## src/rtl/stream_compare_tracker.sv

```systemverilog
// Streaming magnitude comparator with a one-entry output register, a debounced
// stable-relation tracker and saturating per-relation event counters.
module stream_compare_tracker #(
  parameter int WIDTH   = 8,
  parameter int SIGNED  = 0,
  parameter int PERSIST = 4,
  parameter int CNT_W   = 16
) (
  input  logic             i_clk,
  input  logic             i_rst,
  input  logic             i_in_valid,
  output logic             o_in_ready,
  input  logic [WIDTH-1:0] i_a,
  input  logic [WIDTH-1:0] i_b,
  output logic             o_out_valid,
  input  logic             i_out_ready,
  output logic             o_out_gt,
  output logic             o_out_lt,
  output logic             o_out_eq,
  input  logic             i_clr,
  output logic [1:0]       o_stable,
  output logic             o_stable_chg,
  output logic [CNT_W-1:0] o_cnt_gt,
  output logic [CNT_W-1:0] o_cnt_lt,
  output logic [CNT_W-1:0] o_cnt_eq
);

  typedef enum logic [1:0] {
    REL_UNK = 2'b00,
    REL_LT  = 2'b01,
    REL_EQ  = 2'b10,
    REL_GT  = 2'b11
  } rel_t;

  localparam int RUN_W = (PERSIST < 1) ? 1 : $clog2(PERSIST + 1);
  localparam logic [RUN_W-1:0] RUN_MAX = RUN_W'(PERSIST);

  logic             w_lt;
  logic             w_eq;
  logic             w_accept;
  rel_t             w_raw;
  logic [RUN_W-1:0] w_runNext;

  logic             r_outValid;
  logic             r_gt;
  logic             r_lt;
  logic             r_eq;
  rel_t             r_cand;
  rel_t             r_stable;
  logic [RUN_W-1:0] r_run;
  logic             r_stableChg;
  logic [CNT_W-1:0] r_cntGt;
  logic [CNT_W-1:0] r_cntLt;
  logic [CNT_W-1:0] r_cntEq;

  assign w_eq = (i_a == i_b);

  generate
    if (SIGNED != 0) begin : g_signed
      assign w_lt = ($signed(i_a) < $signed(i_b));
    end else begin : g_unsigned
      assign w_lt = (i_a < i_b);
    end
  endgenerate

  always_comb begin
    w_raw = REL_GT;
    if (w_eq) begin
      w_raw = REL_EQ;
    end else if (w_lt) begin
      w_raw = REL_LT;
    end
  end

  // Ready depends only on the output register, never on i_in_valid.
  assign o_in_ready = !i_rst && (!r_outValid || i_out_ready);
  assign w_accept   = i_in_valid && o_in_ready;

  always_comb begin
    w_runNext = RUN_W'(1);
    if (w_raw == r_cand) begin
      w_runNext = (r_run >= RUN_MAX) ? RUN_MAX : r_run + RUN_W'(1);
    end
  end

  function automatic logic [CNT_W-1:0] satInc(input logic [CNT_W-1:0] c);
    return (c == '1) ? c : c + CNT_W'(1);
  endfunction

  always_ff @(posedge i_clk) begin
    if (i_rst) begin
      r_outValid  <= 1'b0;
      r_gt        <= 1'b0;
      r_lt        <= 1'b0;
      r_eq        <= 1'b0;
      r_cand      <= REL_UNK;
      r_stable    <= REL_UNK;
      r_run       <= '0;
      r_stableChg <= 1'b0;
      r_cntGt     <= '0;
      r_cntLt     <= '0;
      r_cntEq     <= '0;
    end else begin
      if (w_accept) begin
        r_outValid <= 1'b1;
        r_gt       <= (w_raw == REL_GT);
        r_lt       <= (w_raw == REL_LT);
        r_eq       <= (w_raw == REL_EQ);
      end else if (i_out_ready) begin
        r_outValid <= 1'b0;
      end

      // Clear wipes tracking state only; a concurrent sample still reaches the output stage.
      if (i_clr) begin
        r_cand      <= REL_UNK;
        r_stable    <= REL_UNK;
        r_run       <= '0;
        r_stableChg <= 1'b0;
        r_cntGt     <= '0;
        r_cntLt     <= '0;
        r_cntEq     <= '0;
      end else if (w_accept) begin
        r_cand <= w_raw;
        r_run  <= w_runNext;
        if ((w_runNext == RUN_MAX) && (r_stable != w_raw)) begin
          r_stable    <= w_raw;
          r_stableChg <= 1'b1;
        end else begin
          r_stableChg <= 1'b0;
        end
        case (w_raw)
          REL_GT:  r_cntGt <= satInc(r_cntGt);
          REL_LT:  r_cntLt <= satInc(r_cntLt);
          REL_EQ:  r_cntEq <= satInc(r_cntEq);
          default: ;
        endcase
      end else begin
        r_stableChg <= 1'b0;
      end
    end
  end

  assign o_out_valid  = r_outValid;
  assign o_out_gt     = r_gt;
  assign o_out_lt     = r_lt;
  assign o_out_eq     = r_eq;
  assign o_stable     = r_stable;
  assign o_stable_chg = r_stableChg;
  assign o_cnt_gt     = r_cntGt;
  assign o_cnt_lt     = r_cntLt;
  assign o_cnt_eq     = r_cntEq;

endmodule
```

## config.mk

```make
export PLATFORM = ihp-sg13g2
export DESIGN_NAME = stream_compare_tracker
export DESIGN_NICKNAME = d
export VERILOG_FILES = /design/src/rtl/stream_compare_tracker.sv
export SDC_FILE = /design/constraint.sdc
export NUM_CORES = 1
export LEC_CHECK = 0
export BUFFER_PORTS_ARGS = -buffer_cell sg13g2_buf_2
export CELL_PAD_IN_SITES_DETAIL_PLACEMENT = 0
export CELL_PAD_IN_SITES_GLOBAL_PLACEMENT = 1
export CORE_ASPECT_RATIO = 0.5
export CORE_UTILIZATION = 44
export CTS_CLUSTER_SIZE = 6
export DETAILED_ROUTE_END_ITERATION = 16
export PLACE_DENSITY = 0.91
export RECOVER_POWER = 25
export SYNTH_ARGS = -nofsm -noshare
export SYNTH_HDL_FRONTEND = slang
export SYNTH_SLANG_ARGS = --single-unit
```

## constraint.sdc

```tcl
create_clock -name i_clk -period 1.97 [get_ports i_clk]
set_input_delay 0.197 -clock i_clk [delete_from_list [all_inputs] [get_ports i_clk]]
set_output_delay 0.197 -clock i_clk [all_outputs]
set_load 0.01 [all_outputs]
```

==> impl_metrics.xml, run 1 <==
<?xml version="1.0" encoding="UTF-8"?>
<metrics>
  <group name="floorplanning">
    <metric name="dieArea" unit="sq mm">0.02331</metric>
    <metric name="fp.dieW" unit="um">199.1</metric>
    <metric name="io_pins" unit="">77</metric>
    <metric name="tap_cells" unit="">0</metric>
    <metric name="die_height" unit="um">117.1</metric>
    <metric name="placementRows" unit="">21</metric>
    <metric name="fp.coreArea" unit="sq mm">0.01299</metric>
    <metric name="start_util" unit="">0.4562</metric>
  </group>
  <group name="clock_network">
    <metric name="clk_path_buf_depth" unit="">2</metric>
    <metric name="root_buffer" unit="">sg13g2_buf_8</metric>
    <metric name="clock_sinks" unit="">60</metric>
    <metric name="post_cts_hold_buffer_count" unit="">0</metric>
    <metric name="cts_htree_levels" unit="">4</metric>
    <metric name="worst_skew_pair.late_latency" unit="ns">0.29</metric>
    <metric name="clkSlewWorstSetupHoldPaths" unit="ns">0.03</metric>
    <metric name="tritoncts" unit="">done</metric>
    <metric name="postCtsSetupBuffers" unit="">0</metric>
    <metric name="cts.repair.resized" unit="">0</metric>
    <metric name="cts-buffers-inserted" unit="">17</metric>
  </group>
  <group name="route">
    <metric name="drt.antenna.violating_nets" unit="">0</metric>
    <metric name="metal2_length" unit="um">6126</metric>
    <metric name="routed_wire_length_per_instance" unit="um">20.76</metric>
    <metric name="metal3_wirelength" unit="um">4583</metric>
    <metric name="detailedRoute.firstIterationViolations" unit="">110</metric>
    <metric name="finalWirelength" unit="um">10820</metric>
    <metric name="drcViolationCount" unit="">0</metric>
    <metric name="routed.top_layer" unit="">Metal4</metric>
    <metric name="post_drt_via_cell_ratio" unit="">5.244</metric>
    <metric name="dr_total_vias" unit="">2732</metric>
    <metric name="first_pass_iters" unit="">4</metric>
    <metric name="route.metal4.wl" unit="um">107</metric>
  </group>
  <group name="yosys">
    <metric name="synth.ff_latch_count" unit="">60</metric>
    <metric name="synth_cell_type_count" unit="">35</metric>
    <metric name="synth_warnings" unit="">1</metric>
    <metric name="yosysTopAreaCellShare" unit="">0.4959</metric>
    <metric name="post-synth-top-area-cell" unit="">sg13g2_dfrbpq_1</metric>
    <metric name="synthesis.area_per_instance" unit="sq um">16.60</metric>
    <metric name="postSynthCellCount" unit="">357</metric>
    <metric name="yosysSeqAreaShare" unit="">0.4959</metric>
    <metric name="synthTopCellsByArea" unit="">sg13g2_dfrbpq_1 (50%), sg13g2_nor2_1 (6.0%), sg13g2_xnor2_1 (5.6%)</metric>
    <metric name="mappedNetlistArea" unit="sq mm">0.005928</metric>
  </group>
  <group name="worst_setup_path">
    <metric name="critPathMaxFanout" unit="">8</metric>
    <metric name="timing.reg2reg.setup_slack" unit="ns">0.37</metric>
    <metric name="worst_setup_path_end_kind" unit="">register</metric>
    <metric name="worst_setup_path_start_kind" unit="">register</metric>
    <metric name="number_of_cells_traversed_by_the_worst_register_to_register_path" unit="">8</metric>
    <metric name="capturing_point_of_the_worst_reg2reg_path" unit="">o_cnt_lt[12]</metric>
    <metric name="timing.rr.start" unit="">o_out_valid</metric>
    <metric name="worstPathArrival" unit="ns">1.76</metric>
    <metric name="critical_path_class" unit="">reg2reg</metric>
    <metric name="critical_path_required" unit="ns">2.14</metric>
  </group>
  <group name="status">
    <metric name="failed_checks" unit="">max-fanout violations</metric>
    <metric name="outcome" unit="">complete, but fails checks</metric>
  </group>
  <group name="global_routing">
    <metric name="pin_count_of_the_biggest_net_entering_global_routing" unit="">17</metric>
    <metric name="gr-total-overflow" unit="">0</metric>
    <metric name="grt_antenna_before_repair" unit="">0</metric>
    <metric name="vias_in_the_first_global_route" unit="">2860</metric>
    <metric name="wire_length_of_the_first_global_routing_pass" unit="um">17550</metric>
    <metric name="track_usage" unit="">0.06527</metric>
  </group>
  <group name="placed_design">
    <metric name="cells_after_dpl" unit="">500</metric>
    <metric name="globalplace.congestion" unit="">0.4944</metric>
    <metric name="port_buffers" unit="">76</metric>
    <metric name="place.detailed.hpwl" unit="um">8453</metric>
  </group>
  <group name="min_path">
    <metric name="hold-path-endpoint" unit="">o_stable_chg</metric>
    <metric name="holdCritPathClass" unit="">in2reg</metric>
    <metric name="hold_path.startpoint" unit="">i_clr</metric>
    <metric name="holdPathStages" unit="">2</metric>
  </group>
  <group name="timing">
    <metric name="rsz0062_at_grt" unit="">no</metric>
    <metric name="final.setup_skew" unit="ns">0.004184</metric>
    <metric name="totalNegativeSetupSlack" unit="ns">0</metric>
    <metric name="max_slew.worst_pin.slew" unit="ns">0.3724</metric>
    <metric name="min_period_over_period" unit="">0.8102</metric>
    <metric name="timing.final.max_slew_violations" unit="">0</metric>
    <metric name="hold_viol_final" unit="">0</metric>
    <metric name="fanout_violations" unit="">1</metric>
    <metric name="period_needed" unit="ns">1.596</metric>
    <metric name="slew-limit-headroom" unit="">0.8515</metric>
    <metric name="clock.fmax" unit="GHz">0.6266</metric>
    <metric name="timing.final.setup_violations" unit="">0</metric>
  </group>
  <group name="pwr">
    <metric name="peak_vdd_ir" unit="V">0.005449</metric>
    <metric name="leakagePower" unit="nW">360.9</metric>
    <metric name="total_power_divided_by_cell_area" unit="mW/mm^2">442.6</metric>
  </group>
  <group name="final_layout">
    <metric name="antenna_cells" unit="">0</metric>
    <metric name="drive_gt1_frac" unit="">0.1497</metric>
    <metric name="final_nets" unit="">540</metric>
    <metric name="nFillCells" unit="">724</metric>
    <metric name="areaGrowthSynthToFinish" unit="%">31.68</metric>
    <metric name="final_cell_count_no_fill" unit="">521</metric>
  </group>
  <group name="job">
    <metric name="cap_violations" unit="">0</metric>
  </group>
</metrics>
how the worst max path moves through the flow:
stage	endpoint	cells past startpoint	from	slack [ns]
detailed placement	o_cnt_lt[12]	9	i_a[0]	0.21
global route	o_cnt_lt[11]	8	o_out_valid	0.19
global placement	o_cnt_eq[5]	9	i_a[3]	0.27
CTS	o_cnt_gt[11]	7	o_cnt_gt[0]	0.35
finish	o_cnt_lt[12]	8	o_out_valid	0.37
floorplan	o_cnt_gt[12]	8	o_cnt_gt[0]	0.48
metal layers:
layer	up-vias	track usage
Metal1	1538	-
Metal2	1164	0.1643
Metal3	30	0.1031
Metal4	0	0
Metal5	-	0
where the power goes:
part           switching (mW)  total [mW]  internal (mW)
combinational          0.0793       0.122         0.0429
sequential            0.00384        1.66           1.66
clock                   0.451        1.67           1.22
cells by family (layout without fill, tap and decap cells):
group                  after synthesis  in the layout  synth area share
flip-flops                          60             60            0.4959
XOR/XNOR                            41             41            0.1004
AO/OA/AOI/OAI                       44             44           0.07254
other                                1             60          0.001224
multiplexers                         4              4           0.01224
buffers and inverters               33            138           0.03796
AND/OR/NAND/NOR                    174            174            0.2798
synthesized netlist by cell type:
cell	count
sg13g2_and2_1	7
sg13g2_xnor2_1	23
sg13g2_or2_1	3
sg13g2_buf_2	1
sg13g2_or4_2	1
sg13g2_nand2b_1	7
sg13g2_tiehi	1
sg13g2_and3_2	1
sg13g2_nor4_1	10
sg13g2_buf_1	13
sg13g2_or2_2	1
sg13g2_a21oi_2	3
sg13g2_nor4_2	2
sg13g2_mux2_1	4
sg13g2_or3_2	4
sg13g2_nor2_2	1
sg13g2_a221oi_1	2
sg13g2_dfrbpq_1	60
sg13g2_nand3_1	16
sg13g2_a21o_1	1
sg13g2_buf_8	1
sg13g2_nor2_1	49
sg13g2_nor3_1	7
sg13g2_and3_1	7
sg13g2_nand4_1	13
sg13g2_and4_1	4
sg13g2_or4_1	2
sg13g2_nor2b_1	7
sg13g2_inv_1	18
sg13g2_o21ai_1	19
sg13g2_xor2_1	18
sg13g2_or3_1	9
sg13g2_a21oi_1	19
sg13g2_nand3b_1	3
sg13g2_nand2_1	20
cells in the final DEF, fill, tap and decap left out, types with 9 or more instances in the layout:
cell / count
sg13g2_or3_1: 9
sg13g2_a21oi_1: 19
sg13g2_nand4_1: 13
sg13g2_dfrbpq_1: 60
sg13g2_nand2_1: 20
sg13g2_tiehi: 60
sg13g2_buf_16: 16
sg13g2_xnor2_1: 23
sg13g2_buf_1: 51
sg13g2_buf_2: 48
sg13g2_inv_1: 22
sg13g2_nor4_1: 10
sg13g2_xor2_1: 18
sg13g2_nor2_1: 49
sg13g2_o21ai_1: 19
sg13g2_nand3_1: 16
state kept, by name (all words and copies together) (netlist names):
signal	flops
o_stable	2
o_stable_chg	1
o_out_gt	1
o_cnt_gt	16
r_run	3
o_out_lt	1
o_cnt_lt	16
o_out_valid	1
o_out_eq	1
o_cnt_eq	16
r_cand	2
worst max-delay path: stages, from the launching register on:
cell and delay (ns):
sg13g2_dfrbpq_1 0.18, sg13g2_nor2b_1 0.08, sg13g2_nor2_1 0.08, sg13g2_and2_1 0.15, sg13g2_buf_1 0.18, sg13g2_buf_1 0.17, sg13g2_nand4_1 0.33, sg13g2_or3_1 0.21
sg13g2_a21oi_1 0.07
cell type report:
| type | instances | area (sq um) | share of cell area |
|---|---|---|---|
| inverters | 18 | 97.98 | 0.01255 |
| tie cells | 60 | 435.5 | 0.05579 |
| multi-input cells | 263 | 2756 | 0.3531 |
| flip-flops and latches | 60 | 2939 | 0.3766 |
| clock buffers | 17 | 749.3 | 0.09600 |
| clock inverters | 4 | 21.77 | 0.002789 |
| repair buffers | 99 | 805.6 | 0.1032 |
through the flow:
stage               area, sq um  utilization  setup slack (ns)  power (mW)  hold WS, ns
floorplan                  6356            -            0.4821       1.748       0.2497
global placement           7085       0.5453            0.2664       1.796       0.2900
detailed placement         7085       0.5453            0.2106       1.798       0.2964
CTS                        7856       0.6047            0.3547       3.486      0.02925
global route               7806       0.6008            0.1931       3.554      0.02394
finish                     7806       0.6008            0.3740       3.455      0.04103
Note: power is estimated with default switching activity, not from simulation.
==> run 2, diff against run 1 <==
==> constraint.sdc (replaced) <==
create_clock -name i_clk -period 1.7 [get_ports i_clk]
set_input_delay 0.17 -clock i_clk [delete_from_list [all_inputs] [get_ports i_clk]]
set_output_delay 0.17 -clock i_clk [all_outputs]
set_load 0.01 [all_outputs]
==> run 2 against run 1 <==
- the flow still finishes with violations (max-fanout violations)
- clock skew up 0.0052 ns
- sequential cell count unchanged
- register-to-register slack got worse by 0.18 ns
- combinational power grew 19%
- cell count rose by 0.77%
- non-clock buffer count grew 4
- global-route usage decreased by 0.11 points
==> impl_metrics.xml, run 2 (same netlist as run 1, synthesis figures left out) <==
<?xml version="1.0" encoding="UTF-8"?>
<metrics>
  <group name="status">
    <metric name="outcome" unit="">complete, but fails checks</metric>
    <metric name="failed_checks" unit="">max-fanout violations</metric>
  </group>
  <group name="pwr">
    <metric name="sw_frac_of_total" unit="">0.1540</metric>
    <metric name="total_power_divided_by_cell_area" unit="mW/mm^2">509.5</metric>
    <metric name="netSwitchingPower" unit="uW">617.2</metric>
    <metric name="combinationalPowerShare" unit="">0.036</metric>
    <metric name="cell_internal_pwr" unit="mW">3.389</metric>
    <metric name="share_of_power_burned_in_registers" unit="">0.481</metric>
    <metric name="leakagePower" unit="nW">359.9</metric>
    <metric name="peak_vdd_ir" unit="V">0.005267</metric>
    <metric name="share_of_power_burned_in_the_clock_network" unit="">0.483</metric>
  </group>
  <group name="placed_design">
    <metric name="port_buffers" unit="">76</metric>
    <metric name="place.detailed.hpwl" unit="um">8256</metric>
    <metric name="globalplace.congestion" unit="">0.4953</metric>
  </group>
  <group name="global_routing">
    <metric name="gr-total-overflow" unit="">0</metric>
    <metric name="track_usage" unit="">0.06417</metric>
    <metric name="grt_antenna_before_repair" unit="">0</metric>
    <metric name="pin_count_of_the_biggest_net_entering_global_routing" unit="">17</metric>
    <metric name="vias_in_the_first_global_route" unit="">2812</metric>
    <metric name="wire_length_of_the_first_global_routing_pass" unit="um">17140</metric>
  </group>
  <group name="worst_setup_path">
    <metric name="worstPathArrival" unit="ns">1.68</metric>
    <metric name="worst_setup_path_start_kind" unit="">register</metric>
    <metric name="critical_path_required" unit="ns">1.87</metric>
    <metric name="critPathMaxFanout" unit="">8</metric>
    <metric name="critical_path_class" unit="">reg2reg</metric>
    <metric name="worst_setup_path_end_kind" unit="">register</metric>
  </group>
  <group name="timing">
    <metric name="rsz0062_at_grt" unit="">no</metric>
    <metric name="clock.fmax" unit="GHz">0.6623</metric>
    <metric name="max_slew.worst_pin.slew" unit="ns">0.3315</metric>
    <metric name="fanout_violations" unit="">1</metric>
    <metric name="hold_viol_final" unit="">0</metric>
    <metric name="final.setup_skew" unit="ns">0.009352</metric>
    <metric name="period_needed" unit="ns">1.510</metric>
    <metric name="timing.final.setup_violations" unit="">0</metric>
    <metric name="timing.final.max_slew_violations" unit="">0</metric>
    <metric name="totalNegativeSetupSlack" unit="ns">0</metric>
    <metric name="slew-limit-headroom" unit="">0.8678</metric>
    <metric name="min_period_over_period" unit="">0.8882</metric>
  </group>
  <group name="route">
    <metric name="first_pass_iters" unit="">4</metric>
    <metric name="detailedRoute.firstIterationViolations" unit="">109</metric>
    <metric name="route.metal4.wl" unit="um">66</metric>
    <metric name="dr_total_vias" unit="">2709</metric>
    <metric name="post_drt_via_cell_ratio" unit="">5.160</metric>
    <metric name="routed.top_layer" unit="">Metal4</metric>
    <metric name="routed_wire_length_per_instance" unit="um">20.22</metric>
    <metric name="drcViolationCount" unit="">0</metric>
    <metric name="metal2_length" unit="um">5974</metric>
    <metric name="finalWirelength" unit="um">10620</metric>
    <metric name="drt.antenna.violating_nets" unit="">0</metric>
    <metric name="metal3_wirelength" unit="um">4575</metric>
  </group>
  <group name="clock_network">
    <metric name="worst_skew_pair.late_latency" unit="ns">0.29</metric>
    <metric name="clk_path_buf_depth" unit="">2</metric>
    <metric name="cts_htree_levels" unit="">4</metric>
    <metric name="clock_sinks" unit="">60</metric>
    <metric name="cts.repair.resized" unit="">0</metric>
    <metric name="cts-buffers-inserted" unit="">17</metric>
    <metric name="tritoncts" unit="">done</metric>
    <metric name="clkSlewWorstSetupHoldPaths" unit="ns">0.03</metric>
    <metric name="root_buffer" unit="">sg13g2_buf_8</metric>
  </group>
  <group name="final_layout">
    <metric name="drive_gt1_frac" unit="">0.1581</metric>
    <metric name="final_nets" unit="">544</metric>
    <metric name="antenna_cells" unit="">0</metric>
    <metric name="finish.utilization" unit="">0.6052</metric>
    <metric name="layout.cells.most_common_list" unit="">sg13g2_dfrbpq_1 (60), sg13g2_tiehi (60), sg13g2_buf_2 (51)</metric>
    <metric name="areaGrowthSynthToFinish" unit="%">32.66</metric>
  </group>
  <group name="floorplanning">
    <metric name="die_height" unit="um">117.1</metric>
    <metric name="tap_cells" unit="">0</metric>
    <metric name="io_pins" unit="">77</metric>
    <metric name="start_util" unit="">0.4562</metric>
    <metric name="dieArea" unit="sq mm">0.02331</metric>
    <metric name="placementRows" unit="">21</metric>
    <metric name="fp.coreArea" unit="sq mm">0.01299</metric>
    <metric name="fp.dieW" unit="um">199.1</metric>
  </group>
  <group name="job">
    <metric name="cap_violations" unit="">0</metric>
  </group>
  <group name="min_path">
    <metric name="holdCritPathClass" unit="">in2reg</metric>
  </group>
</metrics>
## run 2: timing repair
item / CTS / global route
setup buffers: 0 / 1
endpoints found under the setup margin: 0 / 6
hold endpoints to repair: 0 / 0
hold buffers: 0 / 0
## run 2: path summary, 6_finish.rpt
| kind | startpoint | to | slack (ns) | depth (start not counted) |
|---|---|---|---|---|
| max | o_cnt_gt[0] | o_cnt_gt[7] | 0.19 | 9 |
| min | i_clr | o_stable_chg | 0.02 | 2 |
| max reg2reg | o_cnt_gt[0] | o_cnt_gt[7] | 0.19 | 9 |
| min reg2reg | o_cnt_eq[15] | o_cnt_eq[15] | 0.31 | 2 |
## run 2: layout make-up
| class | count | area (sq um) |
|---|---|---|
| fillers | 710 | 5129 |
| flip-flops and latches | 60 | 2939 |
| multi-input cells | 263 | 2756 |
| repair buffers | 103 | 863.7 |
| clock buffers | 17 | 749.3 |
| tie cells | 60 | 435.5 |
| inverters | 18 | 97.98 |
| clock inverters | 4 | 21.77 |
## run 2: stage by stage
step | setup WS, ns | area (sq um) | instances | total power [mW] | hold WS [ns]
detailed placement | 0.09620 | 7129 | 503 | 2.087 | 0.2977
global route | 0.05971 | 7864 | 525 | 4.123 | 0.003353
CTS | 0.08486 | 7900 | 524 | 4.042 | 0.001597
floorplan | 0.2121 | 6356 | 416 | 2.026 | 0.2227
global placement | 0.1295 | 7129 | 503 | 2.086 | 0.2888
finish | 0.1900 | 7864 | 525 | 4.007 | 0.01706
## run 2: power by group through the flow
stage          Combinational (mW)  Clock [mW]  Sequential (mW)
5_1_grt                     0.163        2.03             1.93
2_1_floorplan              0.0823           0             1.94
3_5_place_dp                0.144           0             1.94
4_1_cts                     0.146        1.97             1.93
3_3_place_gp                0.143           0             1.94
6_report                    0.145        1.93             1.93
## run 2: worst max-delay path, cell delays in order, from the launching register on
cell	delay (ns)
sg13g2_dfrbpq_1	0.22
sg13g2_nand3_1	0.13
sg13g2_nor2_2	0.12
sg13g2_nand4_1	0.14
sg13g2_buf_4	0.11
sg13g2_nor4_2	0.19
sg13g2_buf_1	0.19
sg13g2_or4_2	0.14
sg13g2_or3_1	0.08
sg13g2_a21oi_1	0.05
## run 2: routing by layer
layer | GRT usage | vias to the layer above
Metal4 | 0 | 0
Metal5 | 0 | -
Metal1 | - | 1546
Metal2 | 0.1597 | 1142
Metal3 | 0.1028 | 21
